`src/rtl/rr_hold_arbiter.sv`:
```
// Round-robin arbiter with registered one-hot grants held while the owner keeps requesting.
// Define RR_ARB_HOLD_LIMIT_EN to force rotation after MAX_HOLD contended cycles.
module rr_hold_arbiter #(
  parameter int NUM_PORTS = 4,
  parameter int MAX_HOLD  = 8,
  localparam int IDX_W    = (NUM_PORTS > 1) ? $clog2(NUM_PORTS) : 1
) (
  input  logic                 clk,
  input  logic                 reset_n,
  input  logic [NUM_PORTS-1:0] req_i,
  output logic [NUM_PORTS-1:0] gnt_o,
  output logic [IDX_W-1:0]     gnt_idx_o,
  output logic                 busy_o
);

  if (NUM_PORTS < 2 || MAX_HOLD < 1) begin : g_param_check
    $error("rr_hold_arbiter: NUM_PORTS must be >= 2 and MAX_HOLD >= 1");
  end

  typedef enum logic {IDLE, GRANT} state_t;

  state_t               state_q, state_d;
  logic [NUM_PORTS-1:0] gnt_q, gnt_d;
  logic [IDX_W-1:0]     ptr_q, ptr_d;
  logic                 new_grant;
  logic                 owner_req;
  logic                 others_req;

`ifdef RR_ARB_HOLD_LIMIT_EN
  localparam int HOLD_W = $clog2(MAX_HOLD + 1);
  logic [HOLD_W-1:0] hold_q, hold_d;
`endif

  // Rotating first-set search starting at ptr, wrapping NUM_PORTS-1 -> 0.
  function automatic logic [NUM_PORTS-1:0] arb(input logic [NUM_PORTS-1:0] r,
                                               input logic [IDX_W-1:0]     p);
    logic [NUM_PORTS-1:0] g;
    logic                 found;
    int unsigned          k;
    g     = '0;
    found = 1'b0;
    for (int unsigned i = 0; i < int'(NUM_PORTS); i++) begin
      k = (int'(p) + i) % int'(NUM_PORTS);
      if (!found && r[k]) begin
        g[k]  = 1'b1;
        found = 1'b1;
      end
    end
    return g;
  endfunction

  function automatic logic [IDX_W-1:0] enc(input logic [NUM_PORTS-1:0] g);
    logic [IDX_W-1:0] idx;
    idx = '0;
    for (int unsigned i = 0; i < int'(NUM_PORTS); i++) begin
      if (g[i]) idx = idx | IDX_W'(i);
    end
    return idx;
  endfunction

  always_ff @(posedge clk or negedge reset_n) begin
    if (!reset_n) begin
      state_q <= IDLE;
      gnt_q   <= '0;
      ptr_q   <= '0;
`ifdef RR_ARB_HOLD_LIMIT_EN
      hold_q  <= '0;
`endif
    end else begin
      state_q <= state_d;
      gnt_q   <= gnt_d;
      ptr_q   <= ptr_d;
`ifdef RR_ARB_HOLD_LIMIT_EN
      hold_q  <= hold_d;
`endif
    end
  end

  always_comb begin
    state_d    = state_q;
    gnt_d      = gnt_q;
    new_grant  = 1'b0;
    owner_req  = |(req_i & gnt_q);
    others_req = |(req_i & ~gnt_q);
`ifdef RR_ARB_HOLD_LIMIT_EN
    hold_d     = hold_q;
`endif
    case (state_q)
      IDLE: begin
        if (|req_i) begin
          state_d   = GRANT;
          gnt_d     = arb(req_i, ptr_q);
          new_grant = 1'b1;
`ifdef RR_ARB_HOLD_LIMIT_EN
          hold_d    = HOLD_W'(1);
`endif
        end
      end
      GRANT: begin
        if (owner_req) begin
`ifdef RR_ARB_HOLD_LIMIT_EN
          if (hold_q == HOLD_W'(MAX_HOLD) && others_req) begin
            gnt_d     = arb(req_i & ~gnt_q, ptr_q);
            new_grant = 1'b1;
            hold_d    = HOLD_W'(1);
          end else if (hold_q != HOLD_W'(MAX_HOLD)) begin
            hold_d    = hold_q + HOLD_W'(1);
          end
`endif
        end else if (others_req) begin
          // Owner bit is already low, so it naturally loses this arbitration.
          gnt_d     = arb(req_i, ptr_q);
          new_grant = 1'b1;
`ifdef RR_ARB_HOLD_LIMIT_EN
          hold_d    = HOLD_W'(1);
`endif
        end else begin
          state_d = IDLE;
          gnt_d   = '0;
        end
      end
      default: begin
        state_d = IDLE;
        gnt_d   = '0;
      end
    endcase

    ptr_d = ptr_q;
    if (new_grant) begin
      if (enc(gnt_d) == IDX_W'(NUM_PORTS - 1)) ptr_d = '0;
      else                                     ptr_d = enc(gnt_d) + IDX_W'(1);
    end
  end

  always_comb begin
    gnt_o     = gnt_q;
    gnt_idx_o = enc(gnt_q);
    busy_o    = |gnt_q;
  end

endmodule

```
`config.mk`:
```
export PLATFORM = ihp-sg13g2
export DESIGN_NAME = rr_hold_arbiter
export DESIGN_NICKNAME = d
export VERILOG_FILES = /design/src/rtl/rr_hold_arbiter.sv
export SDC_FILE = /design/constraint.sdc
export NUM_CORES = 1
export LEC_CHECK = 0
export ABC_AREA = 0
export BUFFER_PORTS_ARGS = -buffer_cell sg13g2_buf_4
export CAP_MARGIN = 20
export CORE_AREA = 18 18 81 84
export CTS_BUF_LIST = sg13g2_buf_16
export CTS_CLUSTER_DIAMETER = 50
export CTS_CLUSTER_SIZE = 5
export DETAILED_ROUTE_END_ITERATION = 10
export DIE_AREA = 0 0 99 102
export PLACE_DENSITY = 0.46
export SLEW_MARGIN = 20
export SYNTH_ARGS = -nofsm -noshare
export SYNTH_HDL_FRONTEND = slang
export SYNTH_SLANG_ARGS = --single-unit
export TNS_END_PERCENT = 100
```
`constraint.sdc`:
```
create_clock -name clk -period 1.3 [get_ports clk]
set_input_delay 0.13 -clock clk [delete_from_list [all_inputs] [get_ports clk]]
set_output_delay 0.13 -clock clk [all_outputs]
set_load 0.05 [all_outputs]
```
==> flow_summary_export.csv, run 1 <==
group,metric,value,unit
run_status,outcome,"complete, no violations",
placed_design,dpl.hpwl,1.32,mm
power,p_sw_frac,0.342,
die,num_io_pins,13,
logic_synthesis,yosys.cell_types.count,19,
cells_and_area,antenna_cells,0,
sta,period_minus_slack,1120,ps
power,clockPowerShare,0.275,
die,die_h,102,µm
power,combPwrFrac,0.416,
die,rows,17,
clock_network,clockBufferDepth,2,
power,p_int,1.01,mW
logic_synthesis,synthCells,60,
die,coreArea,0.00401,mm²
job,max_cap_violations,0,
clock_network,cts_tree,"done",
logic_synthesis,syn_nets,66,
power,power_density,1330,mW/mm²
setup_path,cp.required,1290,ps
setup_path,reg2reg_setup_slack,180,ps
logic_synthesis,synth_seq_cells,7,
clock_network,postCtsSetupBuffers,0,
sta,hold_ws,224,ps
setup_path,path_class,"flop to flop",
sta,worst_pin_slew,215,ps
drt,wl_metal4,28,µm
logic_synthesis,ys_warn_count,1,
setup_path,crit_family,"simple AND/OR/NAND/NOR gates",
sta,rsz0062_at_grt,"false",
die,die_x,99,µm
setup_path,arrival,1110,ps
drt,wl_metal3,667,µm
global_route,grt_start_max_net_pins,9,
setup_path,critPathCaptureType,"flop",
setup_path,start_kind,"flop",
logic_synthesis,yosysMostFrequentCell,"o21ai_1",
sta,drv_slew,0,
sta,min_period_over_period,0.860,
global_route,grt-ovfl-total,0,
cells_and_area,area_delta_synth_final,37.7,%
drt,routed_wl,1.72,mm
logic_synthesis,synth_area_leaders,"dfrbpq_1 41%, o21ai_1 9.8%, nand2b_1 8.7%",
setup_path,slowest_stage,"dfrbpq_1",
clock_network,cts_hold_buffers,0,
clock_network,root_buffer,"buf_16",
clock_network,clk_latency,120,ps
drt,first_pass_iters,4,
setup_path,path_buf_inv,0,
die,start_util,0.209,
setup_path,crit_chain,"nand2b_1 > nand4_1 > and2_1 > a22oi_1 > xnor2_1 > o21ai_1",
clock_network,numCtsBuffers,3,
global_route,grt_pass1_vias,457,
drt,post-route-drc-count,0,
drt,first_iter_violations,21,
placed_design,port_buffers,12,
drt,wl_metal2,1.03,mm
sta,drv_fanout,0,
sta,skew,0.210,ps
cells_and_area,final_cell_area,0.00115,mm²
sta,setup_viol,0,
power,cellLeakagePower,188,nW
die,die_area,0.0101,mm²
drt,wl_per_cell,22.7,µm
drt,vias,459,
clock_network,htreeDepth,1,
setup_path,cp_max_fo,5,
sta,fmax,894,MHz
drt,viasPerCell,6.04,
global_route,grt_pass1_wl,2.83,mm
global_route,track_usage,0.0274,
power,p_switching,0.525,mW
sta,slew_headroom,0.914,
cells_and_area,fin_nets,83,
setup_path,worstReg2RegEnd,"ptr_q[1]",
sta,hold_viol_final,0,
clock_network,cts_resized,0,
logic_synthesis,syn_avg_cell_area,13.9,µm²
global_route,antenna_found_initial,0,
placed_design,place.gp.congestion,0.436,
clock_network,clock_sinks,7,
power,seqPwrFrac,0.309,
logic_synthesis,synth_area,836,µm²
logic_synthesis,ys_seq_area_frac,0.410,
sta,tns,0,ps
power,peakVddDrop,2.54,mV
setup_path,reg2reg_depth,6,
die,tap_cells,0,
drt,drtAntennaViolNets,0,
logic_synthesis,yosysTopAreaCell,"dfrbpq_1",
clock_network,cts.clk_slew.worst_paths,20,ps
logic_synthesis,synthFlopType,"dfrbpq_1",
power,finalPower,1.53,mW
setup_path,r2r_start,"gnt_o[0]",
min_path,hp-class,"input pin to asynchronous set/reset pin",
placed_design,dpl_cell_area,0.00101,mm²
cells_and_area,drive_gt1_frac,0.211,
logic_synthesis,synth_common_cells,"9 x o21ai_1, 8 x nand2_1, 8 x nand2b_1, 7 x dfrbpq_1",
logic_synthesis,synth_top_area_frac,0.410,
setup_path,crit_path_max_incr_delay,220,ps
-- worst max-delay path by stage --
stage	startpoint	endpoint	slack (ps)	cells past startpoint
after floorplan	gnt_o[0]	ptr_q[1]	150	6
after global placement	req_i[0]	ptr_q[1]	160	6
after detailed placement	req_i[0]	ptr_q[1]	160	6
after CTS	gnt_o[0]	ptr_q[1]	200	6
after global routing	state_q	ptr_q[1]	80	6
final	gnt_o[0]	ptr_q[1]	180	6
-- layer usage --
metal   vias up  GRT usage  share of wire
Metal1      244          -              -
Metal2      205     0.0780           0.60
Metal3       10     0.0360           0.39
Metal4        0          0          0.016
Metal5        -          0              0
-- worst register-to-register path: cells and delay by family (launching register included) --
| kind | cells | stage delay, ps |
|---|---|---|
| simple gates | 3 | 420 |
| compound gates | 2 | 230 |
| flops | 1 | 220 |
| xor+xnor | 1 | 110 |
-- state kept, by name (all words and copies together), names as in the netlist --
name,cells
gnt_o,4
ptr_q,2
state_q,1
-- cell usage in the layout, fill, tap and decap left out --
| master | n |
|---|---|
| or4_1 | 1 |
| nand3_1 | 1 |
| nand4_1 | 1 |
| xnor2_1 | 1 |
| o21ai_1 | 9 |
| buf_16 | 3 |
| a21o_1 | 3 |
| nand2b_2 | 1 |
| a21oi_1 | 3 |
| buf_4 | 12 |
| dfrbpq_1 | 7 |
| and3_1 | 1 |
| a22oi_1 | 4 |
| or3_1 | 1 |
| nand2_1 | 8 |
| and2_1 | 1 |
| nor2b_1 | 2 |
| nand2b_1 | 8 |
| or2_1 | 3 |
| inv_1 | 5 |
| nor2_1 | 1 |
-- power by group through the flow --
stage | Sequential (mW) | Combinational (mW) | Clock [mW]
floorplan | 0.532 | 0.367 | 0
global placement | 0.479 | 0.646 | 0
detailed placement | 0.475 | 0.638 | 0
CTS | 0.474 | 0.642 | 0.427
global route | 0.484 | 0.687 | 0.439
finish | 0.473 | 0.638 | 0.422
-- per-stage QoR --
stage | setup WS [ps] | utilization | std cells
2_1_floorplan | 147 | - | 60
3_3_place_gp | 159 | 0.252 | 72
3_5_place_dp | 160 | 0.252 | 72
4_1_cts | 195 | 0.287 | 76
5_1_grt | 84.0 | 0.287 | 76
6_report | 182 | 0.287 | 76
-- layout make-up --
| cell class | count | area (µm²) |
|---|---|---|
| Sequential cell | 7 | 343 |
| Clock buffer | 3 | 136 |
| Multi-Input combinational cell | 49 | 472 |
| Clock inverter | 1 | 5.44 |
| Timing Repair Buffer | 12 | 174 |
| Fill cell | 269 | 2860 |
| Inverter | 4 | 21.8 |
-- kinds of logic (layout without fill, tap and decap cells) --
family / count (synthesis) / in the layout / synth area share
buffers and inverters: 4 / 20 / 0.0260
xor gates and xnor gates: 1 / 1 / 0.0174
AOI/OAI and AO/OA: 19 / 19 / 0.228
DFF: 7 / 7 / 0.410
and+or+nand+nor: 29 / 29 / 0.319
Power figures use the tool's default switching activity.
==> run 2: changes to the inputs <==
--- a/config.mk
+++ b/config.mk
@@ -14,6 +14,7 @@
 export CTS_CLUSTER_SIZE = 5
 export DETAILED_ROUTE_END_ITERATION = 10
 export DIE_AREA = 0 0 99 102
+export GPL_TIMING_DRIVEN = 0
 export PLACE_DENSITY = 0.46
 export SLEW_MARGIN = 20
 export SYNTH_ARGS = -nofsm -noshare
==> flow_summary_export.csv, run 2 (synthesized netlist as in run 1, its figures left out) <==
group,metric,value,unit
clock_network,clock_sinks,7,
power,combPwrFrac,0.415,
setup_path,slowest_stage,"dfrbpq_1",
die,coreArea,0.00401,mm²
clock_network,numCtsBuffers,3,
setup_path,crit_path_max_incr_delay,240,ps
power,peakVddDrop,5.61,mV
sta,setup_viol,0,
global_route,grt_pass1_wl,3.15,mm
clock_network,cts_resized,0,
cells_and_area,post-route-util,0.287,
job,max_cap_violations,0,
drt,routed_wl,1.79,mm
die,die_h,102,µm
die,die_x,99,µm
sta,period_minus_slack,1150,ps
sta,fmax,873,MHz
setup_path,start_kind,"flop",
clock_network,cts_hold_buffers,0,
setup_path,reg2reg_depth,6,
setup_path,r2r_start,"gnt_o[1]",
clock_network,cts.clk_slew.worst_paths,20,ps
sta,rsz0062_at_grt,"false",
clock_network,clk_latency,120,ps
power,cellLeakagePower,186,nW
sta,drv_slew,0,
drt,wl_per_cell,23.5,µm
setup_path,cp_max_fo,6,
setup_path,startpoint,"gnt_o[1]",
run_status,outcome,"complete, no violations",
drt,first_iter_violations,39,
cells_and_area,layout_common_cells,"12 x buf_4, 9 x o21ai_1, 8 x nand2b_1, 8 x nand2_1, 7 x dfrbpq_1",
cells_and_area,fin_nets,83,
placed_design,port_buffers,12,
die,num_io_pins,13,
clock_network,cts_tree,"done",
global_route,track_usage,0.0293,
clock_network,clockBufferDepth,2,
cells_and_area,final_cells,76,
global_route,grt-ovfl-total,0,
min_path,hp-class,"input pin to asynchronous set/reset pin",
cells_and_area,largest_reg_flops,4,
sta,worst_pin_slew,228,ps
placed_design,place.gp.congestion,0.436,
sta,min_period_over_period,0.881,
cells_and_area,antenna_cells,0,
die,die_area,0.0101,mm²
die,rows,17,
drt,drtAntennaViolNets,0,
setup_path,cp.required,1300,ps
global_route,grt_start_max_net_pins,9,
global_route,grt_pass1_vias,479,
sta,slew_headroom,0.909,
sta,hold_viol_final,0,
power,p_int,1.01,mW
power,power_density,1330,mW/mm²
setup_path,path_class,"flop to flop",
drt,vias,455,
die,start_util,0.209,
clock_network,postCtsSetupBuffers,0,
setup_path,arrival,1140,ps
placed_design,dpl.hpwl,1.37,mm
global_route,antenna_found_initial,0,
power,p_switching,0.523,mW
placed_design,place_inst,72,
drt,post-route-drc-count,0,
die,tap_cells,0,
setup_path,critPathCaptureType,"flop",
power,clockPowerShare,0.276,
cells_and_area,drive_gt1_frac,0.211,
cells_and_area,area_delta_synth_final,37.7,%
power,seqPwrFrac,0.310,
drt,first_pass_iters,4,
cells_and_area,final_common_cell,"buf_4",
placed_design,dpl_cell_area,0.00101,mm²
setup_path,crit_chain,"nand2b_1 > nand4_1 > and2_1 > a22oi_1 > xnor2_1 > o21ai_1",
drt,viasPerCell,5.99,
sta,drv_fanout,0,
clock_network,root_buffer,"buf_16",
clock_network,htreeDepth,1,
cells_and_area,final_cell_area,0.00115,mm²
power,p_sw_frac,0.342,
sta,skew,1.07,ps
sta,tns,0,ps
==> run 2: cell counts in the layout (fill, tap and decap cells not counted) <==
Identical to the previous run, type by type.
==> run 2: critical path, delay by kind of cell, from the launching register on <==
kind,cells,cell delay (ps)
compound gates,2,200
simple gates,3,460
xor+xnor,1,130
flops,1,240
==> run 2: final cells by class <==
type                            count  area, µm²
Clock buffer                        3        136
Clock inverter                      1       5.44
Fill cell                         281       2860
Inverter                            4       21.8
Multi-Input combinational cell     49        472
Sequential cell                     7        343
Timing Repair Buffer               12        174
==> run 2: metrics by stage <==
step	setup WS (ps)	power [mW]	hold WS [ps]
floorplan	147	0.899	227
global placement	157	1.12	336
detailed placement	170	1.12	324
CTS	164	1.54	216
global route	39.9	1.62	227
finish	155	1.53	219
==> run 2: power by group through the flow <==
stage / registers [mW] / clock network (mW) / logic [mW]
after floorplan: 0.532 / 0 / 0.367
after global placement: 0.481 / 0 / 0.640
after global routing: 0.491 / 0.439 / 0.694
after CTS: 0.477 / 0.425 / 0.641
final: 0.474 / 0.422 / 0.634
after detailed placement: 0.478 / 0 / 0.640
==> run 2: routing by layer <==
layer	global-route usage	vias up	routed length, µm
Metal1	-	248	-
Metal5	0	-	0
Metal3	0.0420	9	738
Metal4	0	0	21
Metal2	0.0790	198	1030
==> run 2: worst paths after layout <==
kind                       endpoint  slack, ps
max in group asynchronous  gnt_o[1]       1050
min in group clk           gnt_o[0]        220
min reg2reg                gnt_o[0]        330
max reg2reg                ptr_q[1]        150
min                         state_q        220
max                        ptr_q[1]        150
==> run 3: changes to the inputs <==
--- a/config.mk
+++ b/config.mk
@@ -16,6 +16,7 @@
 export DIE_AREA = 0 0 99 102
 export GPL_TIMING_DRIVEN = 0
 export PLACE_DENSITY = 0.46
+export RECOVER_POWER = 50
 export SLEW_MARGIN = 20
 export SYNTH_ARGS = -nofsm -noshare
 export SYNTH_HDL_FRONTEND = slang
==> flow_summary_export.csv, run 3 (synthesized netlist as in run 1, its figures left out) <==
group,metric,value,unit
job,max_cap_violations,0,
power,peakVddDrop,5.71,mV
global_route,track_usage,0.0293,
clock_network,cts_resized,0,
placed_design,post-place-ws,170,ps
placed_design,port_buffers,12,
setup_path,cp_max_fo,6,
cells_and_area,largest_reg_flops,4,
sta,skew,1.06,ps
drt,wl_metal2,1.03,mm
placed_design,dpl.hpwl,1.37,mm
power,cellLeakagePower,187,nW
drt,vias,447,
drt,wl_per_cell,23.3,µm
cells_and_area,antenna_cells,0,
run_status,outcome,"complete, no violations",
sta,drv_slew,0,
setup_path,start_kind,"flop",
cells_and_area,area_delta_synth_final,34.3,%
sta,tns,0,ps
placed_design,dpl_cell_area,0.00101,mm²
setup_path,arrival,1140,ps
clock_network,cts.clk_slew.worst_paths,20,ps
min_path,min_from,"req_i[2]",
drt,post-route-drc-count,0,
die,num_io_pins,13,
die,start_util,0.209,
sta,setup_viol,0,
min_path,min_to,"state_q",
die,rows,17,
die,tap_cells,0,
sta,fmax,877,MHz
power,finalPower,1.51,mW
cells_and_area,fin_nets,83,
global_route,grt_pass1_vias,479,
sta,slew_headroom,0.909,
setup_path,startpoint,"gnt_o[1]",
drt,first_pass_iters,4,
die,die_area,0.0101,mm²
setup_path,reg2reg_depth,6,
drt,wl_metal3,719,µm
drt,routed_wl,1.77,mm
sta,worst_pin_slew,228,ps
sta,drv_fanout,0,
clock_network,root_buffer,"buf_16",
setup_path,r2r_start,"gnt_o[1]",
cells_and_area,final_cell_area,0.00112,mm²
clock_network,clock_sinks,7,
power,power_density,1340,mW/mm²
cells_and_area,post-route-util,0.280,
setup_path,path_class,"flop to flop",
cells_and_area,final_cells,76,
clock_network,numCtsBuffers,3,
global_route,antenna_found_initial,0,
global_route,grt_pass1_wl,3.15,mm
cells_and_area,layout_common_cells,"9 x o21ai_1, 8 x nand2b_1, 8 x nand2_1, 8 x buf_4, 7 x dfrbpq_1",
global_route,grt-ovfl-total,0,
sta,rsz0062_at_grt,"false",
setup_path,worstReg2RegEnd,"ptr_q[1]",
die,die_h,102,µm
placed_design,place_inst,72,
sta,hold_ws,256,ps
min_path,hp-class,"input pin to flop",
sta,hold_viol_final,0,
min_path,min_delay_path_depth,2,
clock_network,clk_latency,120,ps
cells_and_area,final_common_cell,"o21ai_1",
drt,drtAntennaViolNets,0,
die,die_x,99,µm
clock_network,postCtsSetupBuffers,0,
die,coreArea,0.00401,mm²
clock_network,htreeDepth,1,
cells_and_area,drive_gt1_frac,0.158,
global_route,grt_start_max_net_pins,9,
sta,period_minus_slack,1140,ps
drt,wl_metal4,21,µm
clock_network,cts_hold_buffers,0,
setup_path,critPathCaptureType,"flop",
sta,finalWorstSetupSlack,160,ps
clock_network,cts_tree,"done",
drt,viasPerCell,5.88,
setup_path,cp.required,1300,ps
drt,first_iter_violations,34,
clock_network,clockBufferDepth,2,
setup_path,reg2reg_setup_slack,160,ps
placed_design,place.gp.congestion,0.436,
sta,min_period_over_period,0.877,
run 3: worst max-delay path by stage:
stage | cells after the start | end
2_1_floorplan | 6 | ptr_q[1]
3_3_place_gp | 6 | ptr_q[1]
3_5_place_dp | 6 | ptr_q[1]
4_1_cts | 6 | ptr_q[1]
5_1_grt | 6 | ptr_q[1]
6_report | 6 | ptr_q[1]
run 3: layout make-up:
type / instances / area [µm²]
clock buffer: 3 / 136
clock inverter: 1 / 5.44
fill: 284 / 2890
inverter: 4 / 21.8
multi-input combinational: 49 / 472
sequential: 7 / 343
timing repair buffer: 12 / 145
run 3: power breakdown:
group | total, mW | internal, mW | switching (mW)
clock | 0.422 | 0.337 | 0.0842
combinational | 0.617 | 0.250 | 0.367
sequential | 0.472 | 0.402 | 0.0699
run 3: per-layer routing:
metal / GRT usage / up-vias / share of wire
Metal3: 0.0420 / 6 / 0.41
Metal1: - / 248 / -
Metal5: 0 / - / 0
Metal2: 0.0790 / 193 / 0.58
Metal4: 0 / 0 / 0.012
run 3: worst max-delay path, cell delays in order, from the launching register on:
cell,delay [ps]
dfrbpq_1,240
nand2b_1,100
nand4_1,200
and2_1,150
a22oi_1,130
xnor2_1,130
o21ai_1,70
